**src/rtl/fetch_ctrl_pkg.sv**
```systemverilog
// fetch_ctrl shared definitions: FSM state encoding,
// default NOP word and PC step used by the fetch controller.
package fetch_ctrl_pkg;

   typedef enum logic [2:0] {
      S_REQ   = 3'd0,
      S_WAIT  = 3'd1,
      S_DRAIN = 3'd2,
      S_HALT  = 3'd3,
      S_ERR   = 3'd4
   } fetch_state_t;

   localparam logic [15:0] NOP_DEFAULT = 16'h0800;
   localparam logic [15:0] PC_INC      = 16'd2;

   // 16-bit wrapping increment to the next halfword-aligned instruction
   function automatic logic [15:0] pc_plus2(input logic [15:0] pc);
      return pc + PC_INC;
   endfunction

endpackage

```
**src/rtl/fetch_pc_reg.sv**
```systemverilog
// fetch_pc_reg: program counter with async active-low reset,
// redirect load path and +2 increment path (load wins).
module fetch_pc_reg
   import fetch_ctrl_pkg::*;
#(
   parameter logic [15:0] RESET_PC = 16'h0000
) (
   input  logic        clk,
   input  logic        rst,
   input  logic        i_load,
   input  logic [15:0] i_load_pc,
   input  logic        i_inc,
   output logic [15:0] o_pc,
   output logic [15:0] o_pc_inc
);

   logic [15:0] r_pc;

   // PC update: redirect target beats sequential advance
   always_ff @(posedge clk or negedge rst) begin
      if (!rst) begin
         r_pc <= RESET_PC;
      end else if (i_load) begin
         r_pc <= i_load_pc;
      end else if (i_inc) begin
         r_pc <= pc_plus2(r_pc);
      end
   end

   assign o_pc     = r_pc;
   assign o_pc_inc = pc_plus2(r_pc);

endmodule

```
**src/rtl/fetch_ctrl.sv**
```systemverilog
// fetch_ctrl: fetch sequencer in front of a stalling instruction
// memory; one outstanding request, one-entry buffer to decode.
module fetch_ctrl
   import fetch_ctrl_pkg::*;
#(
   parameter logic [15:0] RESET_PC  = 16'h0000,
   parameter logic [15:0] NOP_INSTR = NOP_DEFAULT
) (
   input  logic        clk,
   input  logic        rst,
   input  logic        stall_in,
   input  logic        redirect,
   input  logic [15:0] redirect_pc,
   input  logic        halt,
   output logic [15:0] mem_addr,
   output logic        mem_en,
   input  logic        mem_stall,
   input  logic        mem_done,
   input  logic [15:0] mem_data,
   input  logic        mem_err,
   output logic [15:0] instr,
   output logic [15:0] pc2,
   output logic        instr_valid,
   output logic        halted,
   output logic        err
);

   fetch_state_t r_state;
   fetch_state_t w_next;

   logic [15:0] r_instr;
   logic [15:0] r_pc2;
   logic        r_valid;
   logic        r_hpend;

   logic [15:0] w_pc;
   logic [15:0] w_pc_inc;
   logic        w_slot_free;
   logic        w_en;
   logic        w_acc;
   logic        w_live;
   logic        w_resp;
   logic        w_err;
   logic        w_cap;
   logic        w_load;
   logic        w_clr;
   logic        w_hpend_set;

   fetch_pc_reg #(
      .RESET_PC (RESET_PC)
   ) u_pc (
      .clk       (clk),
      .rst       (rst),
      .i_load    (w_load),
      .i_load_pc (redirect_pc),
      .i_inc     (w_cap),
      .o_pc      (w_pc),
      .o_pc_inc  (w_pc_inc)
   );

   assign w_slot_free = !r_valid || !stall_in;
   assign w_live = (r_state == S_REQ) ||
                   (r_state == S_WAIT) ||
                   (r_state == S_DRAIN);

   assign w_en = rst && (r_state == S_REQ) &&
                 w_slot_free && !redirect &&
                 !halt && !w_pc[0];
   assign w_acc = w_en && !mem_stall;

   // a response only counts against a request we actually own
   assign w_resp = mem_done &&
                   (w_acc || (r_state == S_WAIT) ||
                    (r_state == S_DRAIN));

   assign w_err = w_live &&
                  ((w_resp && mem_err) ||
                   (redirect && redirect_pc[0]));

   // next-state, capture and redirect decisions (priority ordered)
   always_comb begin
      w_next      = r_state;
      w_cap       = 1'b0;
      w_load      = 1'b0;
      w_clr       = 1'b0;
      w_hpend_set = 1'b0;
      if (!w_live) begin
         w_next = r_state;
      end else if (w_err) begin
         w_next = S_ERR;
         w_clr  = 1'b1;
      end else if (redirect) begin
         w_load = 1'b1;
         w_clr  = 1'b1;
         if (r_state == S_WAIT) begin
            w_next = mem_done ? S_REQ : S_DRAIN;
         end else if (r_state == S_DRAIN && mem_done) begin
            w_next = r_hpend ? S_HALT : S_REQ;
         end
      end else if (halt) begin
         w_clr = 1'b1;
         if (r_state == S_REQ || mem_done) begin
            w_next = S_HALT;
         end else begin
            w_hpend_set = 1'b1;
            w_next      = S_DRAIN;
         end
      end else begin
         unique case (r_state)
            S_REQ: begin
               if (w_acc && mem_done) begin
                  w_cap = 1'b1;
               end else if (w_acc) begin
                  w_next = S_WAIT;
               end
            end
            S_WAIT: begin
               if (mem_done) begin
                  w_cap  = 1'b1;
                  w_next = S_REQ;
               end
            end
            S_DRAIN: begin
               if (mem_done) begin
                  w_next = r_hpend ? S_HALT : S_REQ;
               end
            end
            default: w_next = r_state;
         endcase
      end
   end

   // state register and pending-halt flag
   always_ff @(posedge clk or negedge rst) begin
      if (!rst) begin
         r_state <= S_REQ;
         r_hpend <= 1'b0;
      end else begin
         r_state <= w_next;
         if (w_hpend_set) begin
            r_hpend <= 1'b1;
         end
      end
   end

   // one-entry fetch buffer toward decode
   always_ff @(posedge clk or negedge rst) begin
      if (!rst) begin
         r_valid <= 1'b0;
         r_instr <= NOP_INSTR;
         r_pc2   <= 16'h0000;
      end else if (w_clr ||
                   w_next == S_HALT ||
                   w_next == S_ERR) begin
         r_valid <= 1'b0;
      end else if (w_cap) begin
         r_valid <= 1'b1;
         r_instr <= mem_data;
         r_pc2   <= w_pc_inc;
      end else if (r_valid && !stall_in) begin
         r_valid <= 1'b0;
      end
   end

   assign mem_addr    = w_pc;
   assign mem_en      = w_en;
   assign instr       = r_valid ? r_instr : NOP_INSTR;
   assign pc2         = r_pc2;
   assign instr_valid = r_valid;
   assign halted      = (r_state == S_HALT);
   assign err         = (r_state == S_ERR);

endmodule

```
**config.mk**
```make
export PLATFORM = asap7
export DESIGN_NAME = fetch_ctrl
export DESIGN_NICKNAME = d
export VERILOG_FILES = /design/src/rtl/fetch_ctrl_pkg.sv /design/src/rtl/fetch_pc_reg.sv /design/src/rtl/fetch_ctrl.sv
export SDC_FILE = /design/constraint.sdc
export NUM_CORES = 1
export LEC_CHECK = 0
export BUFFER_PORTS_ARGS = -buffer_cell BUFx4_ASAP7_75t_R
export CAP_MARGIN = 5
export CORE_AREA = 1 1 10.5 10.7
export CORNER = BC
export DETAILED_ROUTE_END_ITERATION = 8
export DIE_AREA = 0 0 11.5 11.7
export PLACE_DENSITY = 0.81
export RECOVER_POWER = 100
export SETUP_SLACK_MARGIN = 50.0
export SLEW_MARGIN = 0
export SYNTH_ARGS = -nofsm -noshare
export SYNTH_HDL_FRONTEND = slang
export SYNTH_HIERARCHICAL = 1
export SYNTH_MINIMUM_KEEP_SIZE = 0
export SYNTH_SLANG_ARGS = --single-unit
```
**constraint.sdc**
```tcl
# times in ps, capacitances in fF
create_clock -name clk -period 382 [get_ports clk]
set_clock_uncertainty 20 [all_clocks]
set_input_delay 38.2 -clock clk [delete_from_list [all_inputs] [get_ports clk]]
set_output_delay 38.2 -clock clk [all_outputs]
set_load 1 [all_outputs]
```
==> results of run 1 <==
[final timing paths]
path                                              to                      from
max                        u_pc/o_pc[13]$_DFFE_PN0P_  u_pc/o_pc[0]$_DFFE_PN0P_
min                         u_pc/o_pc[5]$_DFFE_PN0P_            redirect_pc[5]
max reg2reg                u_pc/o_pc[13]$_DFFE_PN0P_  u_pc/o_pc[0]$_DFFE_PN0P_
min reg2reg                      r_hpend$_DFFE_PN0P_       r_hpend$_DFFE_PN0P_
max in group asynchronous    r_instr[11]$_DFFE_PN1P_                       rst
min in group asynchronous       r_state[0]$_DFF_PN0_                       rst
[where the power goes]
part           total, uW  switching [uW]  internal, uW
clock network        125            65.6          59.5
logic                454             192           262
registers            325            69.4           256
total                904             327           577
[registers in the layout, summed over array words and instances (netlist names)]
name,flops
pc2,16
r_instr,16
u_pc/o_pc,16
r_state,3
instr_valid,1
r_hpend,1
[per-stage QoR]
step	setup WS (ps)	total power, uW
floorplan	50.9	663
global placement	64.2	774
detailed placement	59.1	779
CTS	52.1	904
global route	26.4	936
finish	41.9	904
[timing repair]
action,in CTS,in global routing
gates resized for setup,0,1
endpoints found under the hold margin,15,20
setup endpoints to repair,0,2
hold buffers,15,18
[layout make-up]
| class | instances | area, um^2 |
|---|---|---|
| timing repair buffer | 130 | 12.2 |
| tie | 53 | 2.32 |
| inverter | 64 | 2.80 |
| tap | 70 | 2.04 |
| fill | 513 | 26.4 |
| clock buffer | 8 | 0.948 |
| sequential | 53 | 20.1 |
| multi-input combinational | 215 | 22.5 |
[synth_stat cells, drive strengths merged]
cell type	n
NOR2	22
AO21	53
XOR2	1
BUF	21
TIEHI	2
AO31	2
DFFASRHQN	53
AOI21	1
OR4	4
XNOR2	19
AOI221	1
AO22	1
AOI211	1
OA22	1
OR3	11
AO221	1
NAND2	8
OR2	9
NAND3	1
AND2	14
OA21	7
AND3	39
AND4	2
OR5	4
INV	64
OAI21	6
OA31	1
OA211	6
[worst register-to-register path, stage by stage (launching register included)]
cell and delay, ps:
DFFASRHQNx1 44, INVx1 15, INVx1 10, OA211x2 31
AO21x2 22, AO21x1 16, INVx1 8, AND3x1 18
BUFx2 27, INVx1 53, AND2x2 34, AO22x1 20
AOI221x1 11
[cell families after synthesis]
group / Yosys count / synth area share, %
flops: 53 / 42.1
xor+xnor: 20 / 6.81
compound gates: 81 / 18.3
buf+inv: 85 / 10.3
simple gates: 114 / 22.3
other cells: 2 / 0.183
[layer usage]
metal	vias to the layer above	GRT usage [%]
M7	-	0
M6	0	0
M5	0	2.82
M4	55	2.76
M3	238	19.6
M2	1980	19.8
M1	1425	-
==> results by group, run 1 <==
Hold path
  • Worst hold path depth: 3
  • Classification of the worst-slack hold path: in -> reg

Clocking
  • TritonCTS clock tree: built
  • Clk sink count: 53
  • Clock slew at reported path FFs: 34 ps
  • Worst skew pair latency: 42 ps
  • Clk buf depth: 2
  • Root Buffer: BUFx2
  • Num CTS Buffers: 5
  • # Post-CTS Setup Buffers: 0
  • CTS H-tree depth: 2

Cells and area
  • Area grow syn2layout: 31.6%
  • Share of layout cells above drive strength 1: 43.6%
  • Final non-filler cell total: 593
  • Ant. Diodes: 0
  • Commonest non-fill, non-tap cell in the layout: BUFx4
  • Most frequent cells in the layout: BUFx4, INVx1, DFFASRHQNx1, TIEHIx1, BUFx2
  • Final Util: 70.4%
  • Finished Cell Area: 62.9 um^2
  • Final net count: 562

Logic synthesis
  • Syn Inst Count: 355
  • #FFs+latches synth: 53
  • Avg Synthesized Cell Area: 0.135 um^2
  • Netlist Area Pre-Place: 47.8 um^2
  • Largest cells by area after synthesis: DFFASRHQNx1, AND3x1, AO21x2
  • Synth top area share: 42.1%
  • Yosys warns: 33
  • Sequential element share of the synthesized area: 42.1%
  • Unique masters post-synth: 40
  • Synth area leader: DFFASRHQNx1

Pwr
  • Pwr dens: 14400 nW/um^2
  • Peak VDD IR: 3.77 mV
  • Static leakage power: 0.0345 uW

Run status
  • Status: completed

Worst setup path
  • CP Max Fanout: 18
  • Req. time, crit path: 391 ps
  • CP most frequent cell: INVx1
  • Flop2flop setup slack: 42 ps
  • WS Path Type: reg -> reg
  • Worst path cell trace: INVx1, INVx1, OA211x2, AO21x2, AO21x1, INVx1, AND3x1, BUFx2, INVx1, AND2x2, AO22x1, AOI221x1
  • CP peak stage delay: 50 ps
  • CP Buf/Inv Count: 5
  • Critical Path End Type: register
  • Critical Path AT: 349 ps
  • Crit path max-delay family: buffers and inverters
  • CP startpoint kind: register
  • CP Depth: 12
  • R2R depth: 12
  • CP max stage cell: INVx1

Global route
  • Largest net degree at the start of global routing: 55
  • Gr usage total: 9.21%
  • First-pass GRT wire length: 1.64 mm
  • Global route overflow: 0
  • Vias in the first global route: 3500

Die
  • Core area: 89.3 um^2
  • Die width: 11.5 um
  • Initial Utilization: 53.5%
  • # rows: 35
  • Io pins: 92
  • Die Span Y: 11.7 um
  • Total Die Area: 135 um^2

STA
  • Hold Fails Final Rpt: 0
  • Setup_tns: 0 ps
  • Endpoints failing setup: 0
  • Hold slack: 3.62 ps
  • Worst-margin pin slew: 197 ps
  • Slew headroom: 38.4%
  • RSZ-0062 raised after global routing: false
  • Crit path time final: 340 ps
  • Pins over their slew limit: 0
  • Max Fclk: 2940 MHz
  • Period utilisation layout: 89.0%

Place
  • Hpwl dp: 732 um
  • Buffers on Ports: 91
  • Final GP Congestion: 0.536
  • Area after DPL: 59.7 um^2
  • Inst Count DP: 552

Route
  • Vias after detailed routing: 3698
  • Routed wire length on M4: 102 um
  • Number of DRC markers in iteration 0: 64
  • DRT Pass-1 Iters: 3
  • Via density: 6.24
  • ANT nets after route: 0
  • M3 wire len: 514 um
  • Drt drc: 0
  • Top Layer Used: M5
  • Wire per inst: 1.72 um
  • Drt total wl: 1.02 mm
  • M2 WL: 347 um

Job
  • Max-Cap Viols: 0
Note: power is estimated with default switching activity, not from simulation.
==> run 2: changes to the inputs <==
--- a/config.mk
+++ b/config.mk
@@ -5,13 +5,15 @@
 export SDC_FILE = /design/constraint.sdc
 export NUM_CORES = 1
 export LEC_CHECK = 0
+export ABC_AREA = 1
 export BUFFER_PORTS_ARGS = -buffer_cell BUFx4_ASAP7_75t_R
 export CAP_MARGIN = 5
-export CORE_AREA = 1 1 10.5 10.7
+export CORE_AREA = 1 1 10.4 10.6
 export CORNER = BC
+export CTS_BUF_LIST = BUFx4_ASAP7_75t_R BUFx8_ASAP7_75t_R
 export DETAILED_ROUTE_END_ITERATION = 8
-export DIE_AREA = 0 0 11.5 11.7
-export PLACE_DENSITY = 0.81
+export DIE_AREA = 0 0 11.4 11.6
+export PLACE_DENSITY = 0.82
 export RECOVER_POWER = 100
 export SETUP_SLACK_MARGIN = 50.0
 export SLEW_MARGIN = 0
==> results by group, run 2 <==
Logic synthesis
  • Largest cells by area after synthesis: DFFASRHQNx1, NOR2x1, AO21x1
  • Ys async rst share: 100%
  • Unique masters post-synth: 32
  • Most common cell in the netlist: NOR2x1
  • Synth cell count leaders: NOR2x1, INVx1, DFFASRHQNx1, AO21x1, NAND2x1
  • Largest family of logic cells by synthesized area: simple AND/OR/NAND/NOR gates
  • Sequential element share of the synthesized area: 42.1%
  • Area fraction in compound gates after synthesis: 18.2%
  • #FFs+latches synth: 53
  • Synth area leader: DFFASRHQNx1
  • Synth top area share: 42.1%
  • Main synth FF type: DFFASRHQNx1
  • Netlist Area Pre-Place: 47.7 um^2
  • Xor/xnor share of the synthesized area: 3.39%
  • Syn Inst Count: 359
  • Yosys warns: 33
  • Adder-cell area share of the yosys netlist: 0%
  • Avg Synthesized Cell Area: 0.133 um^2
  • Post-synthesis simple-gate area fraction: 26.8%

STA
  • Slew headroom: 42.7%
  • Worst-margin pin slew: 183 ps
  • Setup_tns: 0 ps
  • Hold Fails Final Rpt: 0
  • Pins over their slew limit: 0
  • Endpoints failing setup: 0
  • Max Fclk: 2970 MHz
  • RSZ-0062 raised after global routing: false
  • Crit path time final: 337 ps
  • Period utilisation layout: 88.1%

Clocking
  • TritonCTS clock tree: built
  • Clk sink count: 53
  • Worst skew pair latency: 46 ps
  • CTS H-tree depth: 2
  • Num CTS Buffers: 5
  • Clock slew at reported path FFs: 23 ps
  • Root Buffer: BUFx4
  • Clk buf depth: 2

Route
  • Drt drc: 0
  • ANT nets after route: 0
  • Via density: 5.83
  • Wire per inst: 1.57 um
  • Number of DRC markers in iteration 0: 65
  • Vias after detailed routing: 3561
  • DRT Pass-1 Iters: 4
  • Drt total wl: 960 um

Hold path
  • HP Start: redirect_pc[5]
  • Hold path endpoint: u_pc/o_pc[5]$_DFFE_PN0P_
  • Classification of the worst-slack hold path: in -> reg
  • Worst hold path depth: 3

Place
  • Final GP Congestion: 0.507
  • Buffers on Ports: 91
  • Area after DPL: 60.1 um^2
  • Hpwl dp: 733 um

Worst setup path
  • Worst path cell trace: NAND3x1, NOR3x1, AOI21x1, NAND2x1, AOI21x1, NAND2x2, NOR2x1, NOR2x1, AND2x2, AO221x2
  • CP Buf/Inv Count: 0
  • WS Path Type: reg -> reg
  • RR Endpoint: u_pc/o_pc[1]$_DFFE_PN0P_
  • CP Max Fanout: 15
  • Req. time, crit path: 403 ps
  • CP startpoint kind: register
  • Critical Path End Type: register
  • R2R depth: 10
  • Critical Path AT: 358 ps
  • CP max stage cell: DFFASRHQNx1
  • Reg-to-Reg Start: r_state[1]$_DFF_PN0_
  • Flop2flop setup slack: 45 ps
  • CP peak stage delay: 58 ps
  • Crit path max-delay family: simple AND/OR/NAND/NOR gates

Pwr
  • Clock power share: 9.3%
  • Switching part of the total: 37.9%
  • Sequential power share: 40.0%
  • Static leakage power: 0.0348 uW
  • Peak VDD IR: 5.07 mV
  • P_int: 732 uW
  • Psw: 447 uW
  • Pwr dens: 18500 nW/um^2
  • Comb pwr share: 50.8%

Die
  • Initial Utilization: 54.0%
  • Die Span Y: 11.6 um
  • Core area: 88.3 um^2
  • Die width: 11.4 um
  • # rows: 35
  • Total Die Area: 132 um^2
  • Io pins: 92

Cells and area
  • FF/Latch Area: 20.1 um^2
  • Finished Cell Area: 63.9 um^2
  • Final net count: 580
  • Area grow syn2layout: 33.9%
  • Share of layout cells above drive strength 1: 34.6%
  • Ant. Diodes: 0
  • FILL cells: 464
  • Commonest non-fill, non-tap cell in the layout: BUFx4
  • Most frequent cells in the layout: BUFx4, NOR2x1, INVx1, DFFASRHQNx1, TIEHIx1
  • Area of the multi-input gates: 22.9 um^2

Run status
  • Status: completed

Global route
  • Largest net degree at the start of global routing: 54
  • Gr usage total: 8.86%
  • Global route overflow: 0
  • First-pass GRT wire length: 1.55 mm
  • Vias in the first global route: 3362

Job
  • Max-Cap Viols: 0
-- run 2: cell count changes after synthesis, sizes merged, moves of 7 or more --
cell and delta:
OAI21 +10, AO21 -10, OR2 -8, NAND2 +23, NOR2 +55, OR3 -11
OA21 -7, XOR2 +9, AND3 -31, XNOR2 -19
-- run 2: worst min-delay path, stage by stage --
cell and delay (ps):
BUFx4 15, AO22x1 14, AO21x1 12
-- run 2: stage by stage --
stage / total power, uW / std cells / hold slack [ps] / setup WS (ps) / utilization, %
6_report: 1180 / 611 / 1.22 / 45.4 / 72.3
5_1_grt: 1220 / 611 / 0.000631 / 33.2 / 72.3
4_1_cts: 1180 / 597 / 0.113 / 58.0 / 71.5
3_5_place_dp: 1060 / 560 / 27.3 / 41.5 / 68.1
3_3_place_gp: 1050 / 560 / 26.7 / 45.4 / 68.1
2_1_floorplan: 887 / 410 / -7.59 / 67.8 / -
-- run 2: per-layer routing --
layer,wire length [um],global-route usage (%)
M2,351,20.2
M3,472,18.3
M4,93,2.25
M5,41,2.43
M6,0,0
M7,0,0
-- run 2: area by class of cell --
class / instances / area share (%)
tie cells: 53 / 3.63
flip-flops and latches: 53 / 31.5
well taps: 70 / 3.20
clock inverters: 3 / 0.388
clock buffers: 5 / 0.799
repair buffers: 138 / 20.0
inverters: 64 / 4.54
multi-input cells: 225 / 35.9
-- run 2: how the worst max path moves through the flow --
stage | startpoint | endpoint | slack (ps) | cells past startpoint
6_report | r_state[1]$_DFF_PN0_ | u_pc/o_pc[1]$_DFFE_PN0P_ | 45 | 10
3_3_place_gp | r_state[2]$_DFF_PN0_ | u_pc/o_pc[1]$_DFFE_PN0P_ | 45 | 9
3_5_place_dp | r_state[2]$_DFF_PN0_ | u_pc/o_pc[1]$_DFFE_PN0P_ | 42 | 9
5_1_grt | r_state[1]$_DFF_PN0_ | u_pc/o_pc[14]$_DFFE_PN0P_ | 33 | 10
4_1_cts | r_state[0]$_DFF_PN0_ | u_pc/o_pc[14]$_DFFE_PN0P_ | 58 | 11
2_1_floorplan | r_state[1]$_DFF_PN0_ | u_pc/o_pc[10]$_DFFE_PN0P_ | 68 | 13
-- run 2: logic make-up (layout without fill, tap and decap cells) --
| group | Yosys count | count (layout) |
|---|---|---|
| simple gates | 134 | 134 |
| compound gates | 81 | 81 |
| buf+inv | 79 | 210 |
| flops | 53 | 53 |
| xor+xnor | 10 | 10 |
| other cells | 2 | 53 |
-- run 2: power by group through the flow --
stage	logic (uW)	registers [uW]	clock network, uW
detailed placement	574	486	0
global route	628	479	116
floorplan	420	466	0
finish	599	471	109
CTS	589	477	110
global placement	566	483	0
-- run 2: timing repair --
item,in CTS,in global routing
endpoints found under the setup margin,13,17
pin swaps,0,1
setup buffers,2,9
gates resized for setup,2,0
gates cloned,0,0
hold buffers,27,5
hold endpoints to repair,24,5
==> run 3: changes to the inputs <==
--- a/config.mk
+++ b/config.mk
@@ -13,6 +13,7 @@
 export CTS_BUF_LIST = BUFx4_ASAP7_75t_R BUFx8_ASAP7_75t_R
 export DETAILED_ROUTE_END_ITERATION = 8
 export DIE_AREA = 0 0 11.4 11.6
+export MAX_ROUTING_LAYER = M5
 export PLACE_DENSITY = 0.82
 export RECOVER_POWER = 100
 export SETUP_SLACK_MARGIN = 50.0
==> results by group, run 3 (synthesized netlist as in run 2, its figures left out) <==
Worst setup path
  • R2R depth: 9
  • CP max stage cell: DFFASRHQNx1
  • Reg-to-Reg Start: r_state[1]$_DFF_PN0_
  • Flop2flop setup slack: 48 ps
  • CP most frequent cell: AND3x1
  • Worst setup startpoint: r_state[1]$_DFF_PN0_
  • Req. time, crit path: 403 ps
  • Worst path cell trace: AND2x4, AO21x1, AND3x1, AOI21x1, AND3x1, BUFx2, NOR2x1, INVx2, OAI21x1
  • CP peak stage delay: 59 ps
  • CP Max Fanout: 18
  • Worst Setup EP: u_pc/o_pc[11]$_DFFE_PN0P_
  • CP startpoint kind: register
  • WS Path Type: reg -> reg
  • Critical Path End Type: register
  • RR Endpoint: u_pc/o_pc[11]$_DFFE_PN0P_
  • Critical Path AT: 354 ps

Route
  • DRT Pass-1 Iters: 4
  • Via density: 5.80
  • Wire per inst: 1.52 um
  • ANT nets after route: 0
  • Drt total wl: 912 um
  • Drt drc: 0
  • Vias after detailed routing: 3477
  • Number of DRC markers in iteration 0: 76

Die
  • Core area: 88.3 um^2
  • # rows: 35
  • Initial Utilization: 54.0%
  • Die width: 11.4 um
  • Io pins: 92
  • Total Die Area: 132 um^2
  • Die Span Y: 11.6 um

STA
  • Pins over their slew limit: 0
  • Setup_tns: 0 ps
  • Slew headroom: 44.5%
  • Hold Fails Final Rpt: 0
  • RSZ-0062 raised after global routing: false
  • Crit path time final: 334 ps
  • Period utilisation layout: 87.3%
  • Max Fclk: 3000 MHz
  • Endpoints failing setup: 0
  • Final Worst Setup Slack: 48.4 ps
  • Worst-margin pin slew: 178 ps

Clocking
  • Root Buffer: BUFx4
  • Clk buf depth: 2
  • TritonCTS clock tree: built
  • Clk sink count: 53
  • Worst skew pair latency: 44 ps
  • CTS H-tree depth: 2
  • Clock slew at reported path FFs: 23 ps
  • Num CTS Buffers: 5

Run status
  • Status: completed

Pwr
  • Peak VDD IR: 4.83 mV
  • Pwr dens: 18600 nW/um^2
  • Static leakage power: 0.0345 uW

Cells and area
  • Most frequent cells in the layout: BUFx4, NOR2x1, INVx1, DFFASRHQNx1, TIEHIx1
  • FILL cells: 479
  • Area grow syn2layout: 32.6%
  • Commonest non-fill, non-tap cell in the layout: BUFx4
  • Final net count: 569
  • Ant. Diodes: 0
  • Share of layout cells above drive strength 1: 33.6%

Global route
  • First-pass GRT wire length: 1.53 mm
  • Vias in the first global route: 3405
  • Global route overflow: 0
  • Largest net degree at the start of global routing: 54
  • Gr usage total: 11.3%

Place
  • Final GP Congestion: 0.543
  • Hpwl dp: 714 um
  • Buffers on Ports: 91
  • Pre-CTS setup slack: 39.9 ps

Hold path
  • Classification of the worst-slack hold path: in -> reg

Job
  • Max-Cap Viols: 0
-- run 3: where the power goes --
part           internal, uW  total (uW)  switching [uW]
Clock                  41.6         111            69.3
Combinational           327         591             264
Sequential              367         474             107
Total                   736        1180             441
-- run 3: area by class of cell --
| cell class | count | area [um^2] | area share, % |
|---|---|---|---|
| tap | 70 | 2.04 | 3.23 |
| inverter | 64 | 2.92 | 4.61 |
| multi-input combinational | 225 | 23.1 | 36.4 |
| clock buffer | 6 | 0.612 | 0.968 |
| timing repair buffer | 127 | 12.0 | 19.0 |
| sequential | 53 | 20.1 | 31.8 |
| clock inverter | 2 | 0.175 | 0.277 |
| tie | 53 | 2.32 | 3.67 |
-- run 3: metal layers --
metal	vias up	GRT usage [%]	share of wire, %	routed length, um
M7	-	-	0	0
M6	0	-	0	0
M5	0	2.90	4.8	44
M4	55	1.89	9.4	86
M3	204	17.1	47	428
M2	1824	20.5	39	352
M1	1394	-	-	-
-- run 3: worst min path at each step --
stage	from	endpoint	slack [ps]	depth (start not counted)
2_1_floorplan	rst	r_instr[11]$_DFFE_PN1P_	-8	0
3_3_place_gp	r_hpend$_DFFE_PN0P_	r_hpend$_DFFE_PN0P_	27	2
3_5_place_dp	r_hpend$_DFFE_PN0P_	r_hpend$_DFFE_PN0P_	27	2
4_1_cts	redirect_pc[13]	u_pc/o_pc[13]$_DFFE_PN0P_	0.04	4
5_1_grt	mem_data[12]	r_instr[12]$_DFFE_PN0P_	0.08	3
6_report	redirect_pc[15]	u_pc/o_pc[15]$_DFFE_PN0P_	0.7	4
-- run 3: timing repair --
action / CTS / global route
endpoints found under the setup margin: 13 / 8
setup buffers: 1 / 6
gates resized for setup: 2 / 0
hold buffers: 24 / 1
pin swaps: 0 / 1
endpoints found under the hold margin: 24 / 1
-- run 3: through the flow --
| step | instance area (um^2) | instances | util, % | total power, uW | hold slack (ps) |
|---|---|---|---|---|---|
| 2_1_floorplan | 49.9 | 410 | - | 887 | -7.59 |
| 3_3_place_gp | 60.1 | 560 | 68.1 | 1050 | 26.7 |
| 3_5_place_dp | 60.1 | 560 | 68.1 | 1060 | 26.6 |
| 4_1_cts | 62.8 | 593 | 71.2 | 1170 | 0.0368 |
| 5_1_grt | 63.2 | 600 | 71.6 | 1220 | 0.0847 |
| 6_report | 63.2 | 600 | 71.6 | 1180 | 0.679 |
-- run 3: worst max-delay path: cells and delay by family (launching register included) --
family | cells | cell delay (ps)
simple gates | 4 | 117
buf+inv | 2 | 66
compound gates | 3 | 62
flops | 1 | 59
